`src/rtl/la_iovdda_seq.sv`:
```
// Power-up/power-down sequencer for a chain of analog-supply IO ring segments.
// Segments are enabled 0..N-1 with power-good wait, settle and isolation release; down runs in reverse.
module la_iovdda_seq #(
  parameter int N       = 4,
  parameter int SETTLE  = 16,
  parameter int TIMEOUT = 1024,
  localparam int IW     = (N > 1) ? $clog2(N) : 1
) (
  input  logic          clk,
  input  logic          reset,
  input  logic          up_req,
  input  logic [N-1:0]  pg,
  input  logic          fault_clr,
  output logic [N-1:0]  seg_en,
  output logic [N-1:0]  iso,
  output logic          ready,
  output logic          busy,
  output logic          fault,
  output logic [IW-1:0] fault_seg
);

  typedef enum logic [2:0] {
    S_OFF, S_RAMP, S_SETTLE, S_ON, S_DOWN, S_FAULT
  } state_t;

  state_t        state, state_nxt;
  logic [IW-1:0] idx, idx_nxt, idx_inc, low_bad;
  logic [15:0]   cnt, cnt_nxt;
  logic [N-1:0]  seg_en_nxt, iso_nxt, pg_meta, pg_s;
  logic          ready_nxt, busy_nxt, fault_nxt;
  logic [IW-1:0] fault_seg_nxt;
  logic          settle_done, timed_out;

  assign idx_inc     = idx + IW'(1);
  assign settle_done = (cnt == 16'(SETTLE - 1));
  assign timed_out   = (cnt == 16'(TIMEOUT - 1));

  // Lowest segment whose synchronised power-good is missing.
  always_comb begin
    low_bad = '0;
    for (int k = N - 1; k >= 0; k--)
      if (!pg_s[k]) low_bad = IW'(k);
  end

  always_comb begin
    // NOTE: every next-state signal starts from its held value so no path infers a latch.
    state_nxt     = state;
    idx_nxt       = idx;
    cnt_nxt       = cnt;
    seg_en_nxt    = seg_en;
    iso_nxt       = iso;
    ready_nxt     = ready;
    fault_nxt     = fault;
    fault_seg_nxt = fault_seg;

    unique case (state)
      S_OFF: begin
        if (up_req) begin
          state_nxt     = S_RAMP;
          idx_nxt       = '0;
          cnt_nxt       = '0;
          seg_en_nxt[0] = 1'b1;
        end
      end
      S_RAMP: begin
        cnt_nxt = cnt + 16'd1;
        if (!pg_s[idx] && timed_out) begin
          state_nxt     = S_FAULT;
          seg_en_nxt    = '0;
          iso_nxt       = '1;
          ready_nxt     = 1'b0;
          fault_nxt     = 1'b1;
          fault_seg_nxt = idx;
        end else if (!up_req) begin
          state_nxt = S_DOWN;
          cnt_nxt   = '0;
          iso_nxt   = '1;
        end else if (pg_s[idx]) begin
          state_nxt = S_SETTLE;
          cnt_nxt   = '0;
        end
      end
      S_SETTLE: begin
        cnt_nxt = cnt + 16'd1;
        if (!pg_s[idx]) begin
          state_nxt     = S_FAULT;
          seg_en_nxt    = '0;
          iso_nxt       = '1;
          ready_nxt     = 1'b0;
          fault_nxt     = 1'b1;
          fault_seg_nxt = idx;
        end else if (!up_req) begin
          state_nxt = S_DOWN;
          cnt_nxt   = '0;
          iso_nxt   = '1;
        end else if (settle_done) begin
          iso_nxt[idx] = 1'b0;
          if (idx == IW'(N - 1)) begin
            state_nxt = S_ON;
            ready_nxt = 1'b1;
          end else begin
            state_nxt           = S_RAMP;
            idx_nxt             = idx_inc;
            cnt_nxt             = '0;
            seg_en_nxt[idx_inc] = 1'b1;
          end
        end
      end
      S_ON: begin
        if (!(&pg_s)) begin
          state_nxt     = S_FAULT;
          seg_en_nxt    = '0;
          iso_nxt       = '1;
          ready_nxt     = 1'b0;
          fault_nxt     = 1'b1;
          fault_seg_nxt = low_bad;
        end else if (!up_req) begin
          state_nxt = S_DOWN;
          idx_nxt   = IW'(N - 1);
          cnt_nxt   = '0;
          iso_nxt   = '1;
          ready_nxt = 1'b0;
        end
      end
      S_DOWN: begin
        // Isolation already went high on entry; supplies drop one segment per settle window.
        if (settle_done) begin
          seg_en_nxt[idx] = 1'b0;
          if (idx == '0) begin
            state_nxt = S_OFF;
          end else begin
            idx_nxt = idx - IW'(1);
            cnt_nxt = '0;
          end
        end else begin
          cnt_nxt = cnt + 16'd1;
        end
      end
      S_FAULT: begin
        if (fault_clr && !up_req) begin
          state_nxt = S_OFF;
          fault_nxt = 1'b0;
        end
      end
      default: state_nxt = S_OFF;
    endcase

    busy_nxt = (state_nxt == S_RAMP) || (state_nxt == S_SETTLE) || (state_nxt == S_DOWN);
  end

  // NOTE: sequential state uses non-blocking assignments so all flops update together.
  always_ff @(posedge clk or posedge reset) begin
    if (reset) begin
      state     <= S_OFF;
      idx       <= '0;
      cnt       <= '0;
      pg_meta   <= '0;
      pg_s      <= '0;
      seg_en    <= '0;
      iso       <= '1;
      ready     <= 1'b0;
      busy      <= 1'b0;
      fault     <= 1'b0;
      fault_seg <= '0;
    end else begin
      pg_meta   <= pg;
      pg_s      <= pg_meta;
      state     <= state_nxt;
      idx       <= idx_nxt;
      cnt       <= cnt_nxt;
      seg_en    <= seg_en_nxt;
      iso       <= iso_nxt;
      ready     <= ready_nxt;
      busy      <= busy_nxt;
      fault     <= fault_nxt;
      fault_seg <= fault_seg_nxt;
    end
  end

endmodule

```
`config.mk`:
```
export PLATFORM = asap7
export DESIGN_NAME = la_iovdda_seq
export DESIGN_NICKNAME = d
export VERILOG_FILES = /design/src/rtl/la_iovdda_seq.sv
export SDC_FILE = /design/constraint.sdc
export NUM_CORES = 1
export LEC_CHECK = 0
export BUFFER_PORTS_ARGS = -buffer_cell BUFx4_ASAP7_75t_R
export CORE_MARGIN = 1
export CORE_UTILIZATION = 55
export CORNER = TC
export DETAILED_ROUTE_END_ITERATION = 7
export MAX_ROUTING_LAYER = M5
export PLACE_DENSITY = 0.78
export REMOVE_ABC_BUFFERS = 1
export SYNTH_ARGS = -nofsm -noshare
export SYNTH_HDL_FRONTEND = slang
export SYNTH_SLANG_ARGS = --single-unit
```
`constraint.sdc`:
```
# times in ps, capacitances in fF
create_clock -name clk -period 356 [get_ports clk]
set_input_delay 53.4 -clock clk [delete_from_list [all_inputs] [get_ports clk]]
set_output_delay 53.4 -clock clk [all_outputs]
set_load 5 [all_outputs]
```
# Word level (Yosys, flattened, before mapping)
# Index checks and enable logic that the tools add are counted.
# word_totals
input_bits	8
ramBits	0
rom_bits	0
latchBits	0
reg_bits	42
output_inout_bits	13
mem_count	0
elab_cells	159
# op_classes
order_cmp	4
div_mod_pow	0
reduce_logical	24
n_mul	0
shifts	0
addsub	3
eq_ne	31
n_mux	81
bitwise	4
# op_table
operator	count
$mux 16	12
$pmux 16 s5	1
$mux 4	13
$mux 3	12
$mux 2	17
$ne 2x2->1 const B	13
$ne 3x3->1 const B	6
$pmux 3 s6	1
$add 16x1->16 const B	1
$eq 16x10->1 const B	1
$eq 16x4->1 const B	1
$mux 1	15
$pmux 3 s4	1
$pmux 4 s3	1
$reduce_bool 4->1	3
$reduce_and 10->1	1
$reduce_and 5->1	2
$eq 3x2->1 const B	3
$eq 3x3->1 const B	3
$and 4x4->4	2
$pmux 2 s4	1
$reduce_and 4->1	2
$reduce_and 8->1	1
$reduce_and 7->1	1
other kinds (24)	33

# Longest topological paths before layout
# depth
depth_word	11
depth_mapped	9
ltp_nobuf	7

# Worst setup path after synthesis
# Ideal clock, no wire load.
# synth_path
path_type	reg2reg
from	register cnt[1]
to	register cnt[15]
path_buffers	1
stages_incl_launch_ff	9
slack_ps	-19.8
t_required_ps	337.4
arrival_time_ps	357.3
synth_period_minus_slack_ps	375.8
setup_time_ps	18.6
path_cell_list	DFFASRHQNx1 -> BUFx6f -> OR4x2 -> OR4x2 -> OR2x6 -> OR3x1 -> OR4x1 -> XOR2x2 -> AND2x4
# synth_via
elab_chain_cells	6
word_cells_on_any_way	15
classes_between	1 x add/sub; 3 x eq/ne; 9 x mux; 2 x reduce/logical
# synth_lines
element	line_no	rtl
from (decl)	28	logic [15:0] cnt, cnt_nxt;
from (signal assigned)	170	cnt <= cnt_nxt;
$add 16x1->16	66, 84, 136	
$mux 16	98	if (idx == IW'(N - 1)) begin
$mux 16	96	end else if (settle_done) begin
$mux 16	92	end else if (!up_req) begin
$mux 16	85	if (!pg_s[idx]) begin
$pmux 16 s5	56	unique case (state)
# Several ways; a longest one is shown, not always the timed one.
# A chain may end at the register's enable or synchronous reset.

# Final worst setup path
# layout_path
from	register cnt[6]
to	register cnt[14]
# The elaborated chain is that of the path after synthesis.

==> qor_table.md <==
| Metric | This run | Unit |
|:---|:---|:---|
| Share of async-settable or async-resettable flops after synthesis | 100.0 | % |
| Height of the chip | 10.53 | µm |
| Hold Violations, Final | 0 | - |
| Total vias in the final route | 3147 | - |
| Via/cell ratio | 6.724 | - |
| DR WL/cell | 1.707 | µm |
| DRT Wirelength | 799 | µm |
| Clk_skew | 5.469 | ps |
| Number of DRC violations after detailed-routing iteration 0 | 120 | - |
| Class of the tightest hold or removal check | in2reg | - |
| Switching component of the power | 0.3152 | mW |
| Share of Yosys cell area claimed by the top area cell type | 39.78 | % |
| Most frequent cell after synthesis | DFFASRHQNx1 | - |
| Global route overflow | 0 | - |
| Largest net degree at the start of global routing | 43 | - |
| Max-capacitance violation count | 0 | - |
| Area overhead of the layout relative to synthesis | 25.65 | % |
| Share of post-route cells with drive strength above 1 | 36.21 | % |
| Pre-antenna DRT Iters | 4 | - |
| Die X-Extent | 10.53 | µm |
| Total setup violations reported at the end of the flow | 0 | - |
| Transition time at the pin with the least slew margin | 69.43 | ps |
| Hold Crit Depth | 2 | - |
| Switching share of power | 44.12 | % |
| Via count of the first global-routing pass | 2991 | - |
| Pins over their slew limit | 0 | - |
| CP Launch Type | flip-flop | - |
| Most instantiated cells after synthesis | DFFASRHQNx1 (42), INVx1 (35), AO21x1 (23) | - |
| Total internal power | 0.3993 | mW |
| R2r worst-path depth | 8 | - |
| Prevailing post-synth register cell | DFFASRHQNx1 | - |
| Clock tree sinks | 42 | - |
| Post-layout net count | 413 | - |
| Delay of the slowest cell on the worst path | 72 | ps |
| Clk buf depth | 2 | - |
| Placed inst area | 48.27 | µm² |
| Reg-to-reg startpoint | cnt[6] | - |
| Leakage power of the design | 42.25 | nW |
| Area occupied by multi-input gates | 21.43 | µm² |
| Number of distinct library cells after synthesis | 40 | - |
| Worst ir drop on vdd | 0.003611 | V |
| HPWL reported at the end of detailed placement | 608.1 | µm |
| Largest area contributor in the synthesized netlist | DFFASRHQNx1 | - |
| Non-Filler Cell Area, Final | 50.29 | µm² |
| Portion of total power attributed to combinational logic | 65.5 | % |
| Standard-cell row count | 31 | - |
| Tightest hold margin | 15.66 | ps |
| Clk slew on worst S/H paths | 40 | ps |
| Root buffer selected by CTS | BUFx2 | - |
| Reg-to-reg setup timing slack | 7 | ps |
| Flops & latches, synth | 42 | - |
| Number of nets still failing antenna checks after routing | 0 | - |
| Top cell by count, worst path | OR3x1 | - |
| Number of filler instances in the final layout | 392 | - |
| Start-to-end type of the worst setup path | reg2reg | - |
| Sequential Power Share | 22.6 | % |
| TritonCTS Buffers | 5 | - |
| Mapped cell area | 40.02 | µm² |
| Min cycle time layout | 349.4 | ps |
| Sequential element share of the synthesized area | 39.78 | % |
| Total of warnings raised by yosys | 1 | - |
| Port-buffer cells | 20 | - |
| Share of total power in the clock network | 12.0 | % |
| Top-level port count | 21 | - |
| Worst path slowest cell | DFFASRHQNx1 | - |
| Count of antenna diodes in the layout | 0 | - |
| DRC violations left | 0 | - |
| RSZ-0062 raised after global routing | no | - |
| Die outline area | 110.9 | µm² |
| Critical-path cell list | OR4x1, OR4x2, OR2x6, OR3x1, BUFx3, OR3x1, NAND2x1, AND3x1 | - |
| Largest cells by area after synthesis | DFFASRHQNx1 (40%), OA21x2 (5.1%), AO21x1 (5.0%), NAND2x1 (4.6%), INVx1 (3.8%) | - |
| Global-route total usage across every layer | 11.75 | % |
| Crit share post-route | 98.16 | % |
| Gpl congestion | 0.7094 | - |
| Power per Cell Area | 14210 | nW/µm² |
| Clock tree from TritonCTS | built | - |
| Endpoint of the worst-slack reg-to-reg timing path | cnt[14] | - |
| Initial core utilization | 56.40 | % |
| Worst endpoint required time | 394 | ps |
| Origin of the worst min-delay path | pg[0] | - |
| Worst Path Max Fanout | 5 | - |
| FF/Latch Area | 15.92 | µm² |
| Maximum operating frequency | 2862 | MHz |
| Endpoint kind of the worst setup timing path | flip-flop | - |
| Skew-Pair Late Insertion Delay | 55 | ps |
| Hold path endpoint | pg_meta[0] | - |
| Status | finished, final reports clean | - |
| Mean area per synthesized cell | 0.1357 | µm² |
| H-tree depth reported by CTS | 2 | - |
| Synthesized instance count | 295 | - |
| Worst Path Arrival | 388 | ps |
| Global-route wire length before repair | 1317 | µm |
| Worst max-slew margin expressed relative to the limit | 78.30 | % |
| Core outline area | 70.96 | µm² |
## worst max-delay path, delay by kind of cell, from the launching register on
| kind | cells | cell delay [ps] |
|---|---|---|
| buffers and inverters | 1 | 21 |
| flip-flops | 1 | 72 |
| AND/OR/NAND/NOR | 7 | 239 |
## cell usage in the layout, fill, tap and decap left out, types with 2 or more instances in the layout
cell	netlist	routed
BUFx3	1	49
DFFASRHQNx1	42	42
TIEHIx1	1	42
INVx1	35	35
AO21x1	23	23
NAND2x1	21	21
OA21x2	20	20
BUFx4	0	20
AND3x1	15	15
NOR2x1	14	13
OAI21x1	13	13
AND2x2	10	10
AOI21x1	10	10
OA211x2	9	9
OR3x1	10	9
BUFx2	9	9
AND4x1	8	8
OR2x2	7	7
AO32x1	8	7
OR4x1	6	6
AND5x1	3	3
OR4x2	3	3
OA22x2	3	3
AOI211x1	3	3
AOI22x1	2	2
OAI22x1	2	2
BUFx10	0	2
BUFx6f	3	2
## per-layer routing
layer	track usage [%]	vias to the layer above	wire length, µm
M1	-	1225	-
M2	19.22	1733	284
M3	20.07	170	434
M4	1.947	19	60
M5	2.218	0	18
M6	-	0	0
M7	-	-	0
## logic make-up after synthesis
family	count (synthesis)	share of synthesized area [%]
other cells	1	0.1093
xor+xnor	3	1.239
compound gates	96	26.74
simple gates	105	25.36
flops	42	39.78
buf+inv	48	6.776
## timing repair
action | in CTS | in global routing
setup buffers | 1 | 8
endpoints found under the hold margin | 4 | 0
pin swaps | 0 | 4
hold buffers | 4 | 0
gates resized for setup | 0 | 3
endpoints found under the setup margin | 1 | 12
## registers in the layout (all words and copies together), names as in the netlist
register   count
cnt           16
iso            4
pg_meta        4
pg_s           4
seg_en         4
state          3
fault_seg      2
idx            2
busy           1
fault          1
ready          1
## power groups by stage
stage	Clock, mW	Combinational, mW	Sequential (mW)
global placement	0	0.437	0.165
CTS	0.0860	0.447	0.161
global route	0.0901	0.485	0.163
floorplan	0	0.311	0.182
finish	0.0857	0.468	0.161
detailed placement	0	0.441	0.165
## metrics by stage
stage	total power [mW]	setup WS [ps]	setup TNS, ps	cells	util [%]
5_1_grt	0.7378	0.6359	0	468	70.87
3_5_place_dp	0.6068	8.882	0	447	68.03
2_1_floorplan	0.4935	-36.65	-311.6	323	-
3_3_place_gp	0.6020	10.24	0	447	68.03
6_report	0.7146	6.560	0	468	70.87
4_1_cts	0.6946	2.373	0	460	69.76
## layout make-up
type                    count  area share, %
inverters                  35          3.044
multi-input cells         204          42.62
tie cells                  42          3.653
well taps                  62          3.595
clock buffers               7          1.537
repair buffers             75          13.74
flip-flops and latches     42          31.66
clock inverters             1         0.1450
## worst max-delay path by stage
stage | start | to | slack [ps] | depth (start not counted)
floorplan | cnt[0] | cnt[15] | -37 | 7
CTS | cnt[7] | cnt[10] | 2 | 8
finish | cnt[6] | cnt[14] | 7 | 8
global route | pg_s[1] | cnt[2] | 0.6 | 8
detailed placement | cnt[5] | cnt[6] | 9 | 8
global placement | cnt[5] | cnt[7] | 10 | 8
No activity file was read; power rests on OpenSTA's default activity.
